This design was run with modified .lib files in place of the original ASAP7 PDK's. Gate delays, capacitances and power were changed (see the excerpt below), so these are not the results of the original ASAP7. The PDK's .lef, .gds and wire RC files are unchanged.

File: src/rtl/stepper_phase_decoder.sv
// Stepper phase decoder: reconstructs step, direction, position and step
// period from the 4-bit full-step coil pattern, with homing, overtravel
// and skipped/illegal-phase detection. All outputs are registered.
module stepper_phase_decoder #(
  parameter int POS_WIDTH    = 16,
  parameter int PERIOD_WIDTH = 24
) (
  input  logic                        clk,
  input  logic                        rst,
  input  logic [3:0]                  signal_in,
  input  logic [1:0]                  limit_switches,
  input  logic                        fault_clr,
  output logic                        step_pulse,
  output logic                        dir,
  output logic signed [POS_WIDTH-1:0] position,
  output logic [PERIOD_WIDTH-1:0]     step_period,
  output logic                        idle,
  output logic                        fault,
  output logic                        overtravel
);

  localparam logic [PERIOD_WIDTH-1:0] PERIOD_MAX = {PERIOD_WIDTH{1'b1}};

  // True when exactly one coil is energised.
  function automatic logic is_onehot4(input logic [3:0] pat);
    logic ok;
    case (pat)
      4'b1000, 4'b0100, 4'b0010, 4'b0001: ok = 1'b1;
      default:                            ok = 1'b0;
    endcase
    return ok;
  endfunction

  // Phase index in forward order 1000 -> 0100 -> 0010 -> 0001.
  function automatic logic [1:0] phase_idx(input logic [3:0] pat);
    logic [1:0] idx;
    case (pat)
      4'b1000: idx = 2'd0;
      4'b0100: idx = 2'd1;
      4'b0010: idx = 2'd2;
      4'b0001: idx = 2'd3;
      default: idx = 2'd0;
    endcase
    return idx;
  endfunction

  // Saturating increment for the period counter.
  function automatic logic [PERIOD_WIDTH-1:0] sat_inc(input logic [PERIOD_WIDTH-1:0] v);
    logic [PERIOD_WIDTH-1:0] r;
    if (v == PERIOD_MAX) begin
      r = PERIOD_MAX;
    end else begin
      r = v + PERIOD_WIDTH'(1);
    end
    return r;
  endfunction

  // Synchroniser flops
  logic [3:0]              sig_s1_q, sig_s2_q;
  logic [1:0]              lim_s1_q, lim_s2_q;

  // Decoder state and registered outputs
  logic [1:0]              ref_idx_q,   ref_idx_d;
  logic                    ref_valid_q, ref_valid_d;
  logic [PERIOD_WIDTH-1:0] cnt_q,       cnt_d;
  logic                    step_q,      step_d;
  logic                    dir_q,       dir_d;
  logic [POS_WIDTH-1:0]    pos_q,       pos_d;
  logic [PERIOD_WIDTH-1:0] period_q,    period_d;
  logic                    idle_q,      idle_d;
  logic                    fault_q,     fault_d;
  logic                    ot_q,        ot_d;

  // Combinational decode intermediates
  logic                    home_s, far_s;
  logic                    onehot_s;
  logic [1:0]              idx_s, delta_s;
  logic                    fwd_s, rev_s, fault_set_s;

  // Two-stage synchronisers for the asynchronous coil and switch inputs.
  always_ff @(posedge clk) begin
    if (!rst) begin
      sig_s1_q <= 4'b0000;
      sig_s2_q <= 4'b0000;
      lim_s1_q <= 2'b00;
      lim_s2_q <= 2'b00;
    end else begin
      sig_s1_q <= signal_in;
      sig_s2_q <= sig_s1_q;
      lim_s1_q <= limit_switches;
      lim_s2_q <= lim_s1_q;
    end
  end

  // Decoder state and output registers.
  always_ff @(posedge clk) begin
    if (!rst) begin
      ref_idx_q   <= 2'd0;
      ref_valid_q <= 1'b0;
      cnt_q       <= '0;
      step_q      <= 1'b0;
      dir_q       <= 1'b1;
      pos_q       <= '0;
      period_q    <= PERIOD_MAX;
      idle_q      <= 1'b1;
      fault_q     <= 1'b0;
      ot_q        <= 1'b0;
    end else begin
      ref_idx_q   <= ref_idx_d;
      ref_valid_q <= ref_valid_d;
      cnt_q       <= cnt_d;
      step_q      <= step_d;
      dir_q       <= dir_d;
      pos_q       <= pos_d;
      period_q    <= period_d;
      idle_q      <= idle_d;
      fault_q     <= fault_d;
      ot_q        <= ot_d;
    end
  end

  // Phase classification, position/period update and sticky flag logic.
  always_comb begin
    home_s      = lim_s2_q[0];
    far_s       = lim_s2_q[1];
    onehot_s    = is_onehot4(sig_s2_q);
    idx_s       = phase_idx(sig_s2_q);
    delta_s     = idx_s - ref_idx_q;
    fwd_s       = 1'b0;
    rev_s       = 1'b0;
    fault_set_s = 1'b0;
    ref_idx_d   = ref_idx_q;
    ref_valid_d = ref_valid_q;
    idle_d      = idle_q;

    if (sig_s2_q == 4'b0000) begin
      // Driver disabled: forget the reference phase.
      idle_d      = 1'b1;
      ref_valid_d = 1'b0;
    end else if (!onehot_s) begin
      // Multiple coils energised is never a legal full-step pattern.
      fault_set_s = 1'b1;
      ref_valid_d = 1'b0;
      idle_d      = 1'b0;
    end else begin
      ref_idx_d   = idx_s;
      ref_valid_d = 1'b1;
      idle_d      = 1'b0;
      if (ref_valid_q) begin
        case (delta_s)
          2'd1:    fwd_s       = 1'b1;
          2'd3:    rev_s       = 1'b1;
          2'd2:    fault_set_s = 1'b1;  // skipped phase: direction unknowable
          default: fwd_s       = 1'b0;  // same phase, hold
        endcase
      end else begin
        // First valid phase only establishes the reference.
        fwd_s = 1'b0;
      end
    end

    step_d = fwd_s | rev_s;

    if (fwd_s) begin
      dir_d = 1'b1;
    end else if (rev_s) begin
      dir_d = 1'b0;
    end else begin
      dir_d = dir_q;
    end

    // Home switch forces zero regardless of stepping.
    if (home_s) begin
      pos_d = '0;
    end else if (fwd_s) begin
      pos_d = pos_q + POS_WIDTH'(1);
    end else if (rev_s) begin
      pos_d = pos_q - POS_WIDTH'(1);
    end else begin
      pos_d = pos_q;
    end

    if (step_d) begin
      period_d = sat_inc(cnt_q);
      cnt_d    = '0;
    end else begin
      period_d = period_q;
      cnt_d    = sat_inc(cnt_q);
    end

    // Set beats clear when both happen in the same cycle.
    fault_d = fault_set_s | (fault_q & ~fault_clr);
    ot_d    = (fwd_s & far_s) | (ot_q & ~fault_clr);
  end

  assign step_pulse  = step_q;
  assign dir         = dir_q;
  assign position    = pos_q;
  assign step_period = period_q;
  assign idle        = idle_q;
  assign fault       = fault_q;
  assign overtravel  = ot_q;

endmodule

File: config.mk
export PLATFORM = asap7
export DESIGN_NAME = stepper_phase_decoder
export DESIGN_NICKNAME = d
export VERILOG_FILES = /design/src/rtl/stepper_phase_decoder.sv
export SDC_FILE = /design/constraint.sdc
export NUM_CORES = 1
export LEC_CHECK = 0
export BUFFER_PORTS_ARGS = -buffer_cell BUFx3_ASAP7_75t_R
export CAP_MARGIN = 20
export CORE_AREA = 1 1 13.7 13.9
export CORNER = TC
export CTS_CLUSTER_DIAMETER = 50
export DETAILED_ROUTE_END_ITERATION = 16
export DIE_AREA = 0 0 14.7 14.9
export GPL_TIMING_DRIVEN = 1
export PLACE_DENSITY_LB_ADDON = 0.2
export SKIP_CTS_REPAIR_TIMING = 1
export SLEW_MARGIN = 20
export SYNTH_ARGS = -nofsm -noshare
export SYNTH_HDL_FRONTEND = slang
export SYNTH_SLANG_ARGS = --single-unit
export TC_NLDM_LIB_FILES = /design/modified/asap7sc7p5t_AO_RVT_TT_nldm_211120.lib /design/modified/asap7sc7p5t_INVBUF_RVT_TT_nldm_220122.lib /design/modified/asap7sc7p5t_OA_RVT_TT_nldm_211120.lib /design/modified/asap7sc7p5t_SIMPLE_RVT_TT_nldm_211120.lib /design/modified/asap7sc7p5t_SEQ_RVT_TT_nldm_220123.lib
File: constraint.sdc
# times in ps, capacitances in fF
create_clock -name clk -period 1095 [get_ports clk]
set_input_delay 164.25 -clock clk [delete_from_list [all_inputs] [get_ports clk]]
set_output_delay 164.25 -clock clk [all_outputs]
set_load 0.5 [all_outputs]
File: asap7_excerpts/config.mk
# Excerpt of asap7/config.mk
# A value set with ?= is a default, which the design's own settings replace.
export DONT_USE_CELLS          = *x1p*_ASAP7* *xp*_ASAP7*
export DONT_USE_CELLS          += SDF* ICG*
export MIN_ROUTING_LAYER       ?= M2
export MIN_CLK_ROUTING_LAYER   ?= M4
export MAX_ROUTING_LAYER       ?= M7
File: asap7_excerpts/tech.lef
# Excerpt of asap7/lef/asap7_tech_1x_201209.lef
LAYER M2
  TYPE ROUTING ;
  DIRECTION HORIZONTAL ;
  WIDTH 0.018 ;
  PITCH 0.045 0.036 ;
END M2
LAYER M3
  TYPE ROUTING ;
  DIRECTION VERTICAL ;
  PITCH 0.036 ;
  WIDTH 0.018 ;
END M3
LAYER M4
  TYPE ROUTING ;
  DIRECTION HORIZONTAL ;
  PITCH 0.048 ;
  WIDTH 0.024 ;
END M4
LAYER M5
  TYPE ROUTING ;
  DIRECTION VERTICAL ;
  PITCH 0.048 ;
  WIDTH 0.024 ;
END M5
LAYER M6
  TYPE ROUTING ;
  DIRECTION HORIZONTAL ;
  PITCH 0.064 ;
  WIDTH 0.032 ;
END M6
LAYER M7
  TYPE ROUTING ;
  DIRECTION VERTICAL ;
  PITCH 0.064 ;
  WIDTH 0.032 ;
  TYPE ROUTING ;
  DIRECTION VERTICAL ;
END M7
# Excerpt of asap7/lef/asap7sc7p5t_28_R_1x_220121a.lef
SITE asap7sc7p5t
  CLASS CORE ;
  SIZE 0.054 BY 0.270 ;
END asap7sc7p5t
File: asap7_excerpts/setRC.tcl
# Excerpt of asap7/setRC.tcl
# Resistance in kohm and capacitance in fF, per um of wire. Final timing uses extracted values instead.
set_layer_rc -layer M2 -resistance 4.62311E-02 -capacitance 1.84542E-01
set_layer_rc -layer M3 -resistance 3.63251E-02 -capacitance 1.53955E-01
set_layer_rc -layer M4 -resistance 2.03083E-02 -capacitance 1.89434E-01
set_layer_rc -layer M5 -resistance 1.93005E-02 -capacitance 1.71593E-01
set_layer_rc -layer M6 -resistance 1.18619E-02 -capacitance 1.76146E-01
set_layer_rc -layer M7 -resistance 1.25311E-02 -capacitance 1.47030E-01
set_wire_rc -signal -resistance 3.23151E-02 -capacitance 1.73323E-01
set_wire_rc -clock -resistance 5.13971E-02 -capacitance 1.44549E-01
File: asap7_excerpts/modified/cells.lib
/* Modified .lib (not the original ASAP7 values) */
/* An excerpt, not the whole library; the values are the modified ones that the flow read. Cells:
   for some kinds of gate, the type with the most instances after synthesis of run 1. Some cells of
   the worst setup path after synthesis of run 1 are included. Delay tables are given for some arcs
   of that path, cut to the rows and columns near its slews and loads. Where several tables fit an
   arc's edges, the slowest sets its delay; tables that set no delay on this path are left out. The
   other tables are samples, cut to their first index points. Units and nominal conditions, the same
   in each file, are given once. Everything else is left out. */
/* /design/modified/asap7sc7p5t_AO_RVT_TT_nldm_211120.lib (modified) */
library (asap7sc7p5t_AO_RVT_TT_nldm_211120) {
  delay_model : table_lookup;
  capacitive_load_unit (1,ff);
  leakage_power_unit : "1pW";
  time_unit : "1ps";
  voltage_unit : "1V";
  nom_voltage : 0.7;
  lu_table_template (delay_template_7x7_x1) {
    variable_1 : input_net_transition;
    variable_2 : total_output_net_capacitance;
  }
  cell (AO21x1_ASAP7_75t_R) {
    area : 0.08748;
    leakage_power () {
      value : 82.5064;
    }
    pin (Y) {
      direction : output;
      function : "(A1 * A2) + (B)";
      timing () {
        related_pin : "A2";
        timing_sense : positive_unate;
        timing_type : combinational;
        cell_fall (delay_template_7x7_x1) {
          index_1 ("20, 40, 80");
          index_2 ("0.72, 1.44, 2.88, 5.76, 11.52");
          values ( \
            "45.5103, 51.3833, 61.5574, 80.4127, 117.092", \
            "55.1384, 61.2635, 71.7918, 90.7023, 127.221", \
            "68.5125, 74.8437, 85.5134, 104.805, 141.776" \
          );
        }
      }
    }
    pin (A1) {
      direction : input;
      capacitance : 0.600507;
      rise_capacitance : 0.600507;
      fall_capacitance : 0.591277;
    }
    pin (A2) {
      direction : input;
      capacitance : 0.615622;
      rise_capacitance : 0.615622;
      fall_capacitance : 0.615179;
    }
    pin (B) {
      direction : input;
      capacitance : 0.616396;
      rise_capacitance : 0.609671;
      fall_capacitance : 0.616396;
    }
  }
}
/* /design/modified/asap7sc7p5t_INVBUF_RVT_TT_nldm_220122.lib (modified) */
library (asap7sc7p5t_INVBUF_RVT_TT_nldm_211120) {
  lu_table_template (delay_template_7x7_x1) {
    variable_1 : input_net_transition;
    variable_2 : total_output_net_capacitance;
  }
  cell (BUFx2_ASAP7_75t_R) {
    area : 0.0729;
    leakage_power () {
      value : 72.3058;
    }
    pin (Y) {
      direction : output;
      function : "A";
    }
    pin (A) {
      direction : input;
      capacitance : 0.694563;
      rise_capacitance : 0.694563;
      fall_capacitance : 0.694499;
    }
  }
  cell (BUFx3_ASAP7_75t_R) {
    area : 0.08748;
    pin (Y) {
      direction : output;
      function : "A";
      timing () {
        related_pin : "A";
        timing_sense : positive_unate;
        timing_type : combinational;
        cell_fall (delay_template_7x7_x1) {
          index_1 ("20, 40");
          index_2 ("2.88, 5.76, 11.52, 23.04");
          values ( \
            "39.263, 45.3159, 55.8513, 76.4021", \
            "49.5033, 55.757, 66.6068, 86.9639" \
          );
        }
      }
    }
    pin (A) {
      direction : input;
      capacitance : 0.818467;
      rise_capacitance : 0.818467;
      fall_capacitance : 0.818436;
    }
  }
  cell (INVx1_ASAP7_75t_R) {
    area : 0.04374;
    leakage_power () {
      value : 26.091;
    }
    pin (Y) {
      direction : output;
      function : "!A";
    }
    pin (A) {
      direction : input;
      capacitance : 0.60133;
      rise_capacitance : 0.60133;
      fall_capacitance : 0.601058;
    }
  }
  cell (INVx4_ASAP7_75t_R) {
    area : 0.08748;
    pin (Y) {
      direction : output;
      function : "!A";
      timing () {
        related_pin : "A";
        timing_sense : negative_unate;
        timing_type : combinational;
        cell_fall (delay_template_7x7_x1) {
          index_1 ("40, 80, 160");
          index_2 ("5.76, 11.52");
          values ( \
            "23.1487, 32.4404", \
            "30.6514, 43.5502", \
            "40.2417, 57.9964" \
          );
        }
      }
    }
    pin (A) {
      direction : input;
      capacitance : 2.26636;
      rise_capacitance : 2.26602;
      fall_capacitance : 2.26636;
    }
  }
}
/* /design/modified/asap7sc7p5t_OA_RVT_TT_nldm_211120.lib (modified) */
library (asap7sc7p5t_OA_RVT_TT_nldm_211120) {
  lu_table_template (delay_template_7x7_x1) {
    variable_1 : input_net_transition;
    variable_2 : total_output_net_capacitance;
  }
  cell (OA21x2_ASAP7_75t_R) {
    area : 0.10206;
    leakage_power () {
      value : 72.907;
    }
    pin (Y) {
      direction : output;
      function : "(A1 * B) + (A2 * B)";
      timing () {
        related_pin : "A1";
        timing_sense : positive_unate;
        timing_type : combinational;
        cell_rise (delay_template_7x7_x1) {
          index_1 ("5, 10, 20");
          index_2 ("1.44, 2.88");
          values ( \
            "33.4455, 39.2932", \
            "35.857, 41.7008", \
            "41.106, 46.861" \
          );
        }
      }
    }
    pin (A1) {
      direction : input;
      capacitance : 0.499216;
      rise_capacitance : 0.49243;
      fall_capacitance : 0.499216;
    }
    pin (A2) {
      direction : input;
      capacitance : 0.526402;
      rise_capacitance : 0.525532;
      fall_capacitance : 0.526402;
    }
    pin (B) {
      direction : input;
      capacitance : 0.515389;
      rise_capacitance : 0.515389;
      fall_capacitance : 0.5086;
    }
  }
}
/* /design/modified/asap7sc7p5t_SIMPLE_RVT_TT_nldm_211120.lib (modified) */
library (asap7sc7p5t_SIMPLE_RVT_TT_nldm_211120) {
  lu_table_template (delay_template_7x7_x1) {
    variable_1 : input_net_transition;
    variable_2 : total_output_net_capacitance;
  }
  power_lut_template (power_template_7x7_x1) {
    variable_1 : input_transition_time;
    variable_2 : total_output_net_capacitance;
  }
  cell (AND2x2_ASAP7_75t_R) {
    area : 0.08748;
    leakage_power () {
      value : 134.807;
    }
    pin (Y) {
      direction : output;
      function : "(A * B)";
      internal_power () {
        related_pin : "B";
        rise_power (power_template_7x7_x1) {
          index_1 ("5, 10, 20");
          index_2 ("1.44, 2.88");
          values ( \
            "0.0928014, 0.0970027", \
            "0.091009, 0.0951642", \
            "0.0877802, 0.0901917" \
          );
        }
      }
    }
    pin (A) {
      direction : input;
      capacitance : 0.502659;
      rise_capacitance : 0.502659;
      fall_capacitance : 0.488907;
    }
    pin (B) {
      direction : input;
      capacitance : 0.547375;
      rise_capacitance : 0.547066;
      fall_capacitance : 0.547375;
    }
  }
  cell (AND5x1_ASAP7_75t_R) {
    area : 0.11664;
    pin (Y) {
      direction : output;
      function : "(A * B * C * D * E)";
      timing () {
        related_pin : "C";
        timing_sense : positive_unate;
        timing_type : combinational;
        cell_fall (delay_template_7x7_x1) {
          index_1 ("20, 40, 80");
          index_2 ("5.76, 11.52");
          values ( \
            "47.6995, 68.5627", \
            "55.1588, 76.0311", \
            "66.4975, 87.3049" \
          );
        }
      }
    }
    pin (A) {
      direction : input;
      capacitance : 0.536072;
      rise_capacitance : 0.534085;
      fall_capacitance : 0.536072;
    }
    pin (B) {
      direction : input;
      capacitance : 0.486368;
      rise_capacitance : 0.486368;
      fall_capacitance : 0.475259;
    }
    pin (C) {
      direction : input;
      capacitance : 0.485403;
      rise_capacitance : 0.485403;
      fall_capacitance : 0.473081;
    }
    pin (D) {
      direction : input;
      capacitance : 0.4869;
      rise_capacitance : 0.4869;
      fall_capacitance : 0.473478;
    }
    pin (E) {
      direction : input;
      capacitance : 0.525225;
      rise_capacitance : 0.525225;
      fall_capacitance : 0.51076;
    }
  }
  cell (FAx1_ASAP7_75t_R) {
    area : 0.20412;
    leakage_power () {
      value : 157.02;
    }
    pin (CON) {
      direction : output;
      function : "(!A * !B) + (!A * !CI) + (!B * !CI)";
      timing () {
        related_pin : "CI";
        timing_sense : negative_unate;
        timing_type : combinational;
        when : "(!A * B)";
        cell_rise (delay_template_7x7_x1) {
          index_1 ("20, 40, 80");
          index_2 ("1.44, 2.88");
          values ( \
            "45.2132, 63.0204", \
            "55.5109, 73.3266", \
            "72.7898, 93.9491" \
          );
        }
      }
    }
    pin (SN) {
      direction : output;
      function : "(A * B * !CI) + (A * !B * CI) + (!A * B * CI) + (!A * !B * !CI)";
    }
    pin (A) {
      direction : input;
      capacitance : 1.8635;
      rise_capacitance : 1.85976;
      fall_capacitance : 1.8635;
    }
    pin (B) {
      direction : input;
      capacitance : 2.03664;
      rise_capacitance : 2.03578;
      fall_capacitance : 2.03664;
    }
    pin (CI) {
      direction : input;
      capacitance : 1.52435;
      rise_capacitance : 1.52215;
      fall_capacitance : 1.52435;
    }
  }
  cell (NAND2x1_ASAP7_75t_R) {
    area : 0.08748;
    leakage_power () {
      value : 41.9683;
    }
    pin (Y) {
      direction : output;
      function : "(!A) + (!B)";
      timing () {
        related_pin : "A";
        timing_sense : negative_unate;
        timing_type : combinational;
        cell_rise (delay_template_7x7_x1) {
          index_1 ("5, 10");
          index_2 ("0.72, 1.44, 2.88");
          values ( \
            "13.8015, 17.7439, 25.4333", \
            "16.083, 20.1548, 27.8185" \
          );
        }
      }
    }
    pin (A) {
      direction : input;
      capacitance : 1.24763;
      rise_capacitance : 1.24763;
      fall_capacitance : 1.202;
    }
    pin (B) {
      direction : input;
      capacitance : 1.24782;
      rise_capacitance : 1.24594;
      fall_capacitance : 1.24782;
    }
  }
  cell (NOR2x1_ASAP7_75t_R) {
    area : 0.08748;
    leakage_power () {
      value : 54.1614;
    }
    pin (Y) {
      direction : output;
      function : "(!A * !B)";
      timing () {
        related_pin : "A";
        timing_sense : negative_unate;
        timing_type : combinational;
        cell_rise (delay_template_7x7_x1) {
          index_1 ("5, 10, 20");
          index_2 ("0.72, 1.44, 2.88");
          values ( \
            "10.2557, 13.356, 19.4637", \
            "11.9173, 15.042, 21.1814", \
            "14.5553, 18.0323, 24.2046" \
          );
        }
      }
    }
    pin (A) {
      direction : input;
      capacitance : 1.1015;
      rise_capacitance : 1.06012;
      fall_capacitance : 1.1015;
    }
    pin (B) {
      direction : input;
      capacitance : 1.1189;
      rise_capacitance : 1.1189;
      fall_capacitance : 1.11618;
    }
  }
  cell (OR3x1_ASAP7_75t_R) {
    area : 0.08748;
    leakage_power () {
      value : 64.2112;
    }
    pin (Y) {
      direction : output;
      function : "(A) + (B) + (C)";
      internal_power () {
        related_pin : "C";
        rise_power (power_template_7x7_x1) {
          index_1 ("5, 10, 20");
          index_2 ("0.72, 1.44, 2.88");
          values ( \
            "0.0898365, 0.0935952, 0.0968381", \
            "0.0865242, 0.0902131, 0.0940444", \
            "0.0830766, 0.085961, 0.0891133" \
          );
        }
      }
    }
    pin (A) {
      direction : input;
      capacitance : 0.727556;
      rise_capacitance : 0.727556;
      fall_capacitance : 0.724977;
    }
    pin (B) {
      direction : input;
      capacitance : 0.680266;
      rise_capacitance : 0.666344;
      fall_capacitance : 0.680266;
    }
    pin (C) {
      direction : input;
      capacitance : 0.680618;
      rise_capacitance : 0.665397;
      fall_capacitance : 0.680618;
    }
  }
  cell (OR4x1_ASAP7_75t_R) {
    area : 0.10206;
    pin (Y) {
      direction : output;
      function : "(A) + (B) + (C) + (D)";
      timing () {
        related_pin : "D";
        timing_sense : positive_unate;
        timing_type : combinational;
        cell_fall (delay_template_7x7_x1) {
          index_1 ("10, 20");
          index_2 ("0.72, 1.44");
          values ( \
            "40.6994, 45.0822", \
            "42.7129, 47.1183" \
          );
        }
      }
    }
    pin (A) {
      direction : input;
      capacitance : 0.733295;
      rise_capacitance : 0.733295;
      fall_capacitance : 0.728773;
    }
    pin (B) {
      direction : input;
      capacitance : 0.678782;
      rise_capacitance : 0.665521;
      fall_capacitance : 0.678782;
    }
    pin (C) {
      direction : input;
      capacitance : 0.673766;
      rise_capacitance : 0.660546;
      fall_capacitance : 0.673766;
    }
    pin (D) {
      direction : input;
      capacitance : 0.697695;
      rise_capacitance : 0.682394;
      fall_capacitance : 0.697695;
    }
  }
  cell (XNOR2x2_ASAP7_75t_R) {
    area : 0.16038;
    leakage_power () {
      value : 193.96;
    }
    pin (Y) {
      direction : output;
      function : "(A * B) + (!A * !B)";
      timing () {
        related_pin : "A";
        timing_sense : positive_unate;
        timing_type : combinational;
        when : "B";
        cell_rise (delay_template_7x7_x1) {
          index_1 ("5, 10, 20");
          index_2 ("1.44, 2.88, 5.76");
          values ( \
            "27.2598, 31.8603, 39.7608", \
            "28.6971, 33.297, 41.199", \
            "31.4956, 36.0803, 43.9529" \
          );
        }
      }
    }
    pin (A) {
      direction : input;
      capacitance : 0.933749;
      rise_capacitance : 0.929657;
      fall_capacitance : 0.933749;
    }
    pin (B) {
      direction : input;
      capacitance : 0.902734;
      rise_capacitance : 0.902734;
      fall_capacitance : 0.802339;
    }
  }
}
/* /design/modified/asap7sc7p5t_SEQ_RVT_TT_nldm_220123.lib (modified) */
library (asap7sc7p5t_SEQ_RVT_TT_nldm_220123) {
  lu_table_template (delay_template_7x7) {
    variable_1 : input_net_transition;
    variable_2 : total_output_net_capacitance;
  }
  power_lut_template (passive_power_template_7x1) {
    variable_1 : input_transition_time;
  }
  cell (DFFHQNx1_ASAP7_75t_R) {
    area : 0.2916;
    leakage_power () {
      value : 186.087;
    }
    pin (QN) {
      direction : output;
      function : "IQN";
      timing () {
        related_pin : "CLK";
        timing_sense : non_unate;
        timing_type : rising_edge;
        cell_rise (delay_template_7x7) {
          index_1 ("5, 10");
          index_2 ("2.88, 5.76, 11.52");
          values ( \
            "79.3942, 97.0933, 128.527", \
            "81.699, 99.3957, 130.83" \
          );
        }
      }
    }
    pin (CLK) {
      direction : input;
      capacitance : 0.569683;
      rise_capacitance : 0.56936;
      fall_capacitance : 0.569683;
      internal_power () {
        when : "(!D * !QN)";
        fall_power (passive_power_template_7x1) {
          index_1 ("5, 10, 20");
          values ( \
            "0.395948, 0.393579, 0.389509" \
          );
        }
      }
    }
    pin (D) {
      direction : input;
      capacitance : 0.670586;
      rise_capacitance : 0.670586;
      fall_capacitance : 0.666847;
    }
    ff (IQN,IQNN) {
      clocked_on : "CLK";
      next_state : "!D";
    }
  }
}
The following results are with the modified .lib, not the original.
### Use of the excerpt's cells after synthesis of run 1

Cells by type:

| cell type | number | total area (um^2) |
|---|---|---|
| DFFHQNx1 | 84 | 24.494 |
| INVx1 | 64 | 2.799 |
| OR3x1 | 43 | 3.762 |
| AND2x2 | 38 | 3.324 |
| AO21x1 | 36 | 3.149 |
| BUFx2 | 25 | 1.822 |
| XNOR2x2 | 20 | 3.208 |
| OA21x2 | 18 | 1.837 |
| NAND2x1 | 15 | 1.312 |
| NOR2x1 | 14 | 1.225 |
| OR4x1 | 11 | 1.123 |
| AND5x1 | 7 | 0.816 |
| BUFx3 | 2 | 0.175 |
| FAx1 | 1 | 0.204 |
| INVx4 | 1 | 0.087 |
| other types (22) | 117 | 13.734 |
| total | 496 | 63.073 |

### Cell delays on the worst setup path before layout of run 1

No wires, ideal clock.

| launch | value |
|---|---|
| path kind | reg2reg |
| clock arrival at the launching flip-flop | 0.0 ps |

Arc by arc:

| cell type | arc | edge in and out | input slew (ps) | load capacitance (fF) | arc delay (ps) |
|---|---|---|---|---|---|
| DFFHQNx1 | CLK->QN | rise->rise | 0.0 | 6.10 | 96.6 |
| INVx1 | A->Y | rise->fall | 84.5 | 3.01 | 45.8 |
| AND5x1 | C->Y | fall->fall | 51.9 | 1.84 | 44.3 |
| AOI21x1 | B->Y | fall->rise | 18.6 | 5.04 | 61.5 |
| AO211x2 | A1->Y | rise->rise | 98.0 | 2.96 | 107.7 |
| INVx4 | A->Y | rise->fall | 41.6 | 7.49 | 26.3 |
| BUFx3 | A->Y | fall->fall | 29.3 | 7.62 | 53.6 |
| FAx1 | CI->CON | fall->rise | 35.4 | 2.20 | 62.5 |
| INVx1 | A->Y | rise->fall | 102.7 | 2.51 | 44.8 |
| OR3x1 | C->Y | fall->fall | 51.4 | 1.38 | 42.9 |
| OR4x1 | D->Y | fall->fall | 18.5 | 1.29 | 45.9 |
| AO21x1 | A2->Y | fall->fall | 20.7 | 3.45 | 65.6 |
| AO21x1 | A2->Y | fall->fall | 54.2 | 1.10 | 63.2 |
| AO31x2 | A3->Y | fall->fall | 26.3 | 0.56 | 46.5 |
| AND3x1 | C->Y | fall->fall | 13.8 | 0.67 | 20.1 |

| at the end point | value |
|---|---|
| arrival time | 827.5 ps |
| data required time | 1,087.3 ps |
| slack | 259.8 ps |

The following results are with the modified .lib, not the original.
==> results of run 1 <==
-- layout make-up --
cell class / instances / area, um^2
inverter: 67 / 3.02
clock inverter: 7 / 0.948
clock buffer: 9 / 0.919
tap: 94 / 2.74
fill: 802 / 90.2
sequential: 84 / 24.5
timing repair buffer: 54 / 4.72
multi-input combinational: 316 / 33.3
-- worst register-to-register path: cells and delay by family (launching register included) --
family / cells / stage delay, ps
adders and majority gates: 1 / 88
and+or+nand+nor: 6 / 253
AOI/OAI and AO/OA: 4 / 345
DFF: 1 / 135
buffers and inverters: 2 / 114
-- placed cells by master (no fill, tap or decap), types with 7 or more instances in the layout --
| master | count |
|---|---|
| DFFHQNx1 | 84 |
| INVx1 | 64 |
| BUFx3 | 54 |
| OR3x1 | 43 |
| AND2x2 | 38 |
| AO21x1 | 36 |
| XNOR2x2 | 20 |
| AND3x1 | 18 |
| OA21x2 | 18 |
| OAI21x1 | 17 |
| NAND2x1 | 15 |
| AOI21x1 | 14 |
| NOR2x1 | 14 |
| OR4x1 | 11 |
| OR2x2 | 10 |
| BUFx4 | 9 |
| AND4x1 | 8 |
| OA211x2 | 8 |
| AND5x1 | 7 |
| AO32x1 | 7 |
| XOR2x2 | 7 |
-- flip-flops by register name, summed over array words and instances, names as in the netlist, 2 cells and up --
register / count
step_period: 24
ref_idx_q: 2
sig_s2_q: 4
cnt_q: 24
lim_s1_q: 2
lim_s2_q: 2
position: 16
sig_s1_q: 4
-- cells by family after synthesis --
family	after synthesis	synth area share
AOI/OAI and AO/OA	111	0.192
adders and majority gates	1	0.00324
DFF	84	0.388
xor gates and xnor gates	27	0.0687
buffers and inverters	96	0.0841
and+or+nand+nor	177	0.264
-- path summary, 6_finish.rpt --
check / startpoint / end / slack (ps) / depth (start not counted)
setup / recovery: sig_s2_q[1] / position[8] / 142 / 13
hold / removal: signal_in[1] / sig_s1_q[1] / 55 / 2
setup reg to reg: sig_s2_q[1] / position[8] / 142 / 13
hold reg to reg: lim_s1_q[1] / lim_s2_q[1] / 60 / 1
-- stage by stage --
stage	utilization	power [mW]	setup slack (ps)	instances	hold WS [ps]
2_1_floorplan	-	0.0875	260	496	65.6
3_3_place_gp	0.426	0.0914	178	615	65.9
3_5_place_dp	0.426	0.0915	153	615	66.0
4_1_cts	0.437	0.145	145	631	50.5
5_1_grt	0.437	0.150	106	631	45.7
6_report	0.437	0.144	142	631	54.6
-- power by group --
group	internal (mW)	leakage (nW)	switching, mW	total, mW
logic	0.00889	32.8	0.0117	0.0206
registers	0.0646	14.9	0.00340	0.0680
clock network	0.0145	1.04	0.0408	0.0553
total	0.0879	48.8	0.0559	0.144
-- metal layers --
layer	track usage	share of wire
M7	0	0
M6	0	0
M5	0.0262	0.033
M4	0.0187	0.064
M3	0.127	0.48
M2	0.155	0.42
==> impl_results.md, run 1 <==
- Delay of the slowest cell on the worst path: between 150 and 200 ps
- CTS root buf: BUFx4
- Largest net degree at the start of global routing: 25
- Vias: between 4000 and 5000
- Run status: complete, no violations
- Critical path cell sequence: AND2x2 -> AND5x1 -> AOI21x1 -> AO211x2 -> INVx4 -> FAx1 -> INVx1 -> OR3x1 -> OR4x1 -> AO21x1 -> NAND2x1 -> AO31x2 -> AND3x1
- Max-Cap Viols: 0
- Placer congestion estimate: 0.515
- Critical path class: reg2reg
- Tcrit/Tclk final: 0.871
- Drt first pass iters: 4
- CP Launch Type: flip-flop
- Htree depth: 3
- PwrDens: slightly above 2000 nW/um^2
- Fin area: about 70 um^2
- Synthesis-stage register bit count: 84
- CP Capture Type: flip-flop
- Detailed Route Iter0 Violations: 43
- Post-synthesis sequential area ratio: 0.388
- Setup TNS: 0 ps
- Layout cell share with drive strength beyond 1: 0.339
- DR DRC count: 0
- Mapped Cells: around 500
- First-pass GRT wire length: ~1900 um
- RSZ-0062 raised after global routing: false
- Ant diodes: 0
- Worst path bufs/invs: 2
- Slew headroom: 0.428
- Peak supply drop: approximately 0.84 mV
- Fin crit period: roughly 950 ps
- Final WL: 1160 um
- Maximum operating frequency: around 1.0 GHz
- Mean Syn Cell Area: approximately 0.13 um^2
- Clk slew on worst S/H paths: between 50 and 60 ps
- Number of buffers added on ports: 53
- Cell Area, Synth: 63.1 um^2
- WL M2: approximately 480 um
- Mapped Nets: ~510
- Max stage delay cell, worst path: AO211x2
- Initial Util: 0.393
- Area grow syn2layout: 11.2%
- Dominant cell by count in the synthesized netlist: DFFHQNx1
- Total track usage: 0.0668
- Share of the synthesized area in the top cell type: 0.388
- Clk_skew: about 11 ps
- Crit-path leading delay family: compound AO/OA/AOI/OAI gates
- HP Class: in2reg
- Vias per inst: ~6.7
- M3 routed WL: between 500 and 600 um
- ANT nets after route: 0
- Pleak: 48.8 nW
- Crit path required time: ~1200 ps
- Synth cell types: 37
- Die width: around 15 um
- Pins Over Slew Limit: 0
- Clock Sinks: 84
- WL/cell: 1.84 um
- Worst-Margin Slew: approximately 180 ps
- CTS Buf Count: 9
- Post-synth top cells: DFFHQNx1, INVx1, OR3x1
- Area of the die: approximately 220 um^2
- Warnings from Yosys: 1
- Final-stage net count: approximately 540
- Crit path DAT: around 1100 ps
- Remaining global-route overflow: 0
- M4 wire len: roughly 74 um
- Yosys top cell by area: DFFHQNx1
- Dpl hpwl: between 800 and 900 um
- Num ports: 54
- Main synth FF type: DFFHQNx1
- Setup Viol. Count Final: 0
- Clk Latency, worst-skew pair: 123 ps
- Synth area leaders: DFFHQNx1, OR3x1, AND2x2, XNOR2x2, AO21x1
- Worst Path Max Fanout: 19
- Asr flop ratio synth: 0
- CTS tree: built
- Core area: between 150 and 200 um^2
- # rows: 47
- Dpl cell area: a little under 70 um^2
- Vias in the first global route: 3998
- Final Hold Fails: 0
- CTS max path bufs: 2
- Chip height: about 15 um
(Power assumes the default switching activity.)
==> run 2: changes to the inputs <==
clock period = 820 ps   (was 1095 ps; I/O delays follow)
The following results are with the modified .lib, not the original.
==> impl_results.md, run 2 (synthesis gave the netlist of run 1 again) <==
- Net Sw Frac: 0.391 (+0.00193)
- Clk Latency, worst-skew pair: 122 ps (about the same)
- Detailed Route Iter0 Violations: 65 (+51%)
- Placer congestion estimate: 0.513 (-0.45%)
- Max stage delay cell, worst path: DFFHQNx1
- WL M2: 487 um (+0.62%)
- RSZ-0062 raised after global routing: false
- Area grow syn2layout: 12.7%
- PwrDens: 2720 nW/um^2 (+32%)
- Die width: 14.7 um (unchanged)
- Clk_skew: 9.40 ps (-1.56 ps)
- Vias per inst: 6.68 (-0.47%)
- Initial Util: 0.393 (unchanged)
- Vias: 4258 (+0.47%)
- Fin worst setup slack: 28.0 ps (-114 ps)
- CTS tree: built
- # rows: 47 (unchanged)
- Clock Sinks: 84 (unchanged)
- CTS root buf: BUFx4
- Internal Power: 0.118 mW (+34%)
- Commonest non-fill, non-tap cells in the layout: DFFHQNx1, INVx1, BUFx3, OR3x1, AND2x2
- Total track usage: 0.0665 (-0.000278)
- Remaining global-route overflow: 0 (unchanged)
- Clk pwr share: 0.387 (+0.003)
- Fin area: 71.1 um^2 (+1.4%)
- Setup Viol. Count Final: 0 (unchanged)
- Setup WS pre-CTS: 35.4 ps (-118 ps)
- Max-Cap Viols: 0 (unchanged)
- CP Launch Type: flip-flop
- Sequential share of power: 0.468 (-0.004)
- Final-stage net count: 548 (+1.1%)
- Crit path required time: 923 ps (-274 ps)
- Pleak: 49.4 nW (+1.3%)
- ANT nets after route: 0 (unchanged)
- Ant diodes: 0 (unchanged)
- Htree depth: 3 (unchanged)
- Dpl cells: 621 (+0.98%)
- Fillers: 837 (+4.4%)
- Final core occ: 0.443 (+0.00609)
- Worst path bufs/invs: 2 (unchanged)
- Crit-path leading delay family: compound AO/OA/AOI/OAI gates
- Layout cell share with drive strength beyond 1: 0.348 (+0.00915)
- M4 wire len: 76 um (+2.7%)
- Maximum operating frequency: 1.26 GHz (+20%)
- Critical path class: reg2reg
- Clk slew on worst S/H paths: 52 ps (about the same)
- HP Class: in2reg
- Slew headroom: 0.439 (+0.0112)
- Fin crit period: 792 ps (-161 ps)
- Peak supply drop: 0.725 mV (-13%)
- Final Hold Fails: 0 (unchanged)
- Critical path cell sequence: XNOR2x2 -> AO221x1 -> NOR3x1 -> AO211x2 -> INVx4 -> FAx1 -> INVx1 -> OR3x1 -> OR4x1 -> AO21x2 -> NAND2x1 -> AO31x2 -> AND3x1
- Dpl cell area: 68.8 um^2 (+0.79%)
- Cell Count, Final, Fillers Out: 637 (+0.95%)
- WL/cell: 1.81 um (-1.5%)
- Worst Path Max Fanout: 12 (-7)
- Seq. cell area: 24.5 um^2 (unchanged)
- Largest net degree at the start of global routing: 25 (unchanged)
- CTS Buf Count: 9 (unchanged)
- Total power draw: 0.193 mW (+34%)
- Delay of the slowest cell on the worst path: 135 ps (-20 ps)
- Drt first pass iters: 3 (-1)
- DR DRC count: 0 (unchanged)
- Vias in the first global route: 4064 (+1.7%)
- Multi-input gate area: 33.3 um^2 (about the same)
- Leading cell type in the layout, fill and taps excluded: DFFHQNx1
- First-pass GRT wire length: 1880 um (-0.48%)
- Tcrit/Tclk final: 0.966 (+0.0952)
- Crit path DAT: 895 ps (-160 ps)
- Run status: complete, no violations
- CTS max path bufs: 2 (unchanged)
- Num ports: 54 (unchanged)
- Worst-Margin Slew: 179 ps (-3.60 ps)
- Sw Pwr: 0.0755 mW (+35%)
- Pins Over Slew Limit: 0 (unchanged)
- Core area: 160 um^2 (unchanged)
- Final WL: 1150 um (-0.60%)
- Number of buffers added on ports: 53 (unchanged)
- Setup TNS: 0 ps (unchanged)
- M3 routed WL: 549 um (-2.0%)
- Combinational Power Share: 0.145 (+0.002)
- Area of the die: 219 um^2 (unchanged)
- Chip height: 14.9 um (unchanged)
- Dpl hpwl: 841 um (about the same)
- Final hold slack: 12.4 ps (-42.2 ps)
- CP Capture Type: flip-flop
==> run 2: final cells by class <==
cell class	instances	area share
clock inverters	7	0.0195
well taps	94	0.0386
inverters	67	0.0425
repair buffers	60	0.0738
multi-input cells	316	0.468
clock buffers	9	0.0129
flip-flops and latches	84	0.345
==> run 2: worst register-to-register path, delay by kind of cell, from the launching register on <==
family | cells | stage delay, ps
AND/OR/NAND/NOR | 5 | 179
XOR/XNOR | 1 | 70
buffers and inverters | 2 | 67
flip-flops | 1 | 135
adder cells (fa/ha/maj) | 1 | 59
AO/OA/AOI/OAI | 4 | 264
==> run 2: final timing paths <==
kind                startpoint     endpoint  slack [ps]  depth (start not counted)
setup / recovery   sig_s2_q[2]  position[8]          28                         13
hold / removal    signal_in[1]  sig_s1_q[1]          12                          2
hold reg to reg    sig_s1_q[1]  sig_s2_q[1]          60                          1
setup reg to reg   sig_s2_q[2]  position[8]          28                         13
==> run 2: routing by layer <==
| metal | vias to the layer above | GRT usage | part of all wire |
|---|---|---|---|
| M2 | 2273 | 0.150 | 0.42 |
| M1 | 1768 | - | - |
| M6 | 0 | 0 | 0 |
| M5 | 0 | 0.0259 | 0.032 |
| M3 | 179 | 0.129 | 0.48 |
| M4 | 38 | 0.0202 | 0.066 |
| M7 | - | 0 | 0 |
==> run 2: power groups by stage <==
stage          sequential [mW]  clock, mW  combinational, mW
2_1_floorplan           0.0928          0             0.0240
3_3_place_gp            0.0942          0             0.0280
3_5_place_dp            0.0943          0             0.0282
4_1_cts                 0.0905     0.0760             0.0283
5_1_grt                 0.0908     0.0798             0.0298
6_report                0.0905     0.0747             0.0281
==> run 3: changes to the inputs <==
MAX_ROUTING_LAYER = M5   (was not set)
SETUP_SLACK_MARGIN = 30.0   (was not set)
clock period = 830 ps   (was 820 ps; I/O delays follow)
The following results are with the modified .lib, not the original.
==> impl_results.md, run 3 (synthesis gave the netlist of run 1 again) <==
- Worst Path Max Fanout: 12 (unchanged)
- Final Hold Fails: 0 (unchanged)
- Peak supply drop: 0.712 mV (-1.9%)
- Drt first pass iters: 3 (unchanged)
- Initial Util: 0.393 (unchanged)
- ANT nets after route: 0 (unchanged)
- Run status: complete, no violations
- Core area: 160 um^2 (unchanged)
- CTS Buf Count: 9 (unchanged)
- Vias per inst: 6.71 (+0.41%)
- Worst path bufs/invs: 2 (unchanged)
- CP Capture Type: flip-flop
- Fin area: 70.8 um^2 (-0.37%)
- Leading cell type in the layout, fill and taps excluded: DFFHQNx1
- Remaining global-route overflow: 0 (unchanged)
- First-pass GRT wire length: 1880 um (+0.11%)
- Dpl hpwl: 835 um (-0.67%)
- Pleak: 49.7 nW (+0.56%)
- Clk_skew: 9.68 ps (+0.283 ps)
- Final hold slack: 15.7 ps (+3.26 ps)
- Commonest non-fill, non-tap cells in the layout: DFFHQNx1, INVx1, BUFx3, OR3x1, AND2x2
- Tcrit/Tclk final: 0.933 (-0.0332)
- Setup Viol. Count Final: 0 (unchanged)
- Area of the die: 219 um^2 (unchanged)
- Cell Count, Final, Fillers Out: 638 (+0.16%)
- Slew headroom: 0.413 (-0.0260)
- Worst-Margin Slew: 188 ps (+8.31 ps)
- Max-Cap Viols: 0 (unchanged)
- Ant diodes: 0 (unchanged)
- Crit path required time: 932 ps (+9 ps)
- Pins Over Slew Limit: 0 (unchanged)
- Die width: 14.7 um (unchanged)
- Dpl cell area: 68.6 um^2 (-0.21%)
- RSZ-0062 raised after global routing: false
- Vias: 4282 (+0.56%)
- Fin crit period: 774 ps (-17.9 ps)
- CTS max path bufs: 2 (unchanged)
- Delay of the slowest cell on the worst path: 122 ps (-13 ps)
- Placer congestion estimate: 0.558 (+8.9%)
- Critical path cell sequence: XNOR2x2 -> AO221x1 -> NOR3x1 -> AO211x2 -> INVx4 -> FAx1 -> INVx1 -> OR3x1 -> OR4x1 -> AO21x2 -> NAND2x1 -> AO31x2 -> AND3x1
- Largest net degree at the start of global routing: 25 (unchanged)
- Maximum operating frequency: 1.29 GHz (+2.3%)
- Total track usage: 0.0870 (+0.0205)
- Crit-path leading delay family: compound AO/OA/AOI/OAI gates
- Area grow syn2layout: 12.3%
- CP Launch Type: flip-flop
- Vias in the first global route: 3990 (-1.8%)
- Final-stage net count: 549 (+0.18%)
- Max stage delay cell, worst path: DFFHQNx2
- Number of buffers added on ports: 53 (unchanged)
- Setup TNS: 0 ps (unchanged)
- Htree depth: 3 (unchanged)
- Crit path DAT: 876 ps (-19 ps)
- Clk Latency, worst-skew pair: 123 ps (about the same)
- # rows: 47 (unchanged)
- CTS root buf: BUFx4
- WL/cell: 1.81 um (+0.10%)
- Clk slew on worst S/H paths: 50 ps (-2 ps)
- Num ports: 54 (unchanged)
- DR DRC count: 0 (unchanged)
- Layout cell share with drive strength beyond 1: 0.360 (+0.0122)
- PwrDens: 2680 nW/um^2 (-1.2%)
- Final WL: 1150 um (+0.26%)
- Clock Sinks: 84 (unchanged)
- Critical path class: reg2reg
- CTS tree: built
- Dpl cells: 619 (-0.32%)
- Chip height: 14.9 um (unchanged)
- Detailed Route Iter0 Violations: 59 (-9.2%)
- HP Class: in2reg
==> run 3: changes by cell type in the layout (fill, tap and decap cells not counted), sizes merged <==
cell and delta:
INV +2, CKINVDC -2, BUF +1
==> run 3: worst register-to-register path, stage delays in order, from the launching register on <==
cell and delay, ps:
DFFHQNx2 122, XNOR2x2 66, AO221x1 75, NOR3x1 26
AO211x2 70, INVx4 17, FAx1 58, INVx1 50
OR3x1 48, OR4x1 46, AO21x2 68, NAND2x1 28
AO31x2 51, AND3x1 30
==> run 3: layout make-up <==
class,instances,area [um^2]
Timing Repair Buffer,61,5.34
Sequential cell,84,24.6
Clock buffer,9,0.919
Clock inverter,7,0.948
Fill cell,807,89.5
Tap cell,94,2.74
Inverter,67,3.05
Multi-Input combinational cell,316,33.3
==> run 3: stage by stage <==
step / total power [mW] / worst slack, ps / utilization
2_1_floorplan: 0.115 / 28.3 / -
3_3_place_gp: 0.121 / 42.5 / 0.428
3_5_place_dp: 0.121 / 33.6 / 0.428
4_1_cts: 0.192 / 26.0 / 0.440
5_1_grt: 0.198 / 28.8 / 0.442
6_report: 0.190 / 55.9 / 0.442
==> run 3: path summary, 6_finish.rpt <==
kind,start,to,slack [ps],cells after the start
max reg2reg,sig_s2_q[0],position[8],56,13
min reg2reg,sig_s1_q[3],sig_s2_q[3],59,1
max,sig_s2_q[0],position[8],56,13
min,signal_in[1],sig_s1_q[1],16,2
==> run 3: routing by layer <==
metal  part of all wire  track usage  wire (um)  vias to the layer above
M1                    -            -          -                     1770
M3                 0.47        0.123        544                      185
M2                 0.44        0.158        504                     2279
M6                    0            -          0                        0
M7                    0            -          0                        -
M5                0.035       0.0273         40                        0
M4                0.056       0.0189         65                       48
==> run 3: report_power, final <==
part	switching (mW)	internal, mW	leakage [nW]
clock network	0.0537	0.0191	1.04
registers	0.00442	0.0852	15.1
logic	0.0157	0.0120	33.6
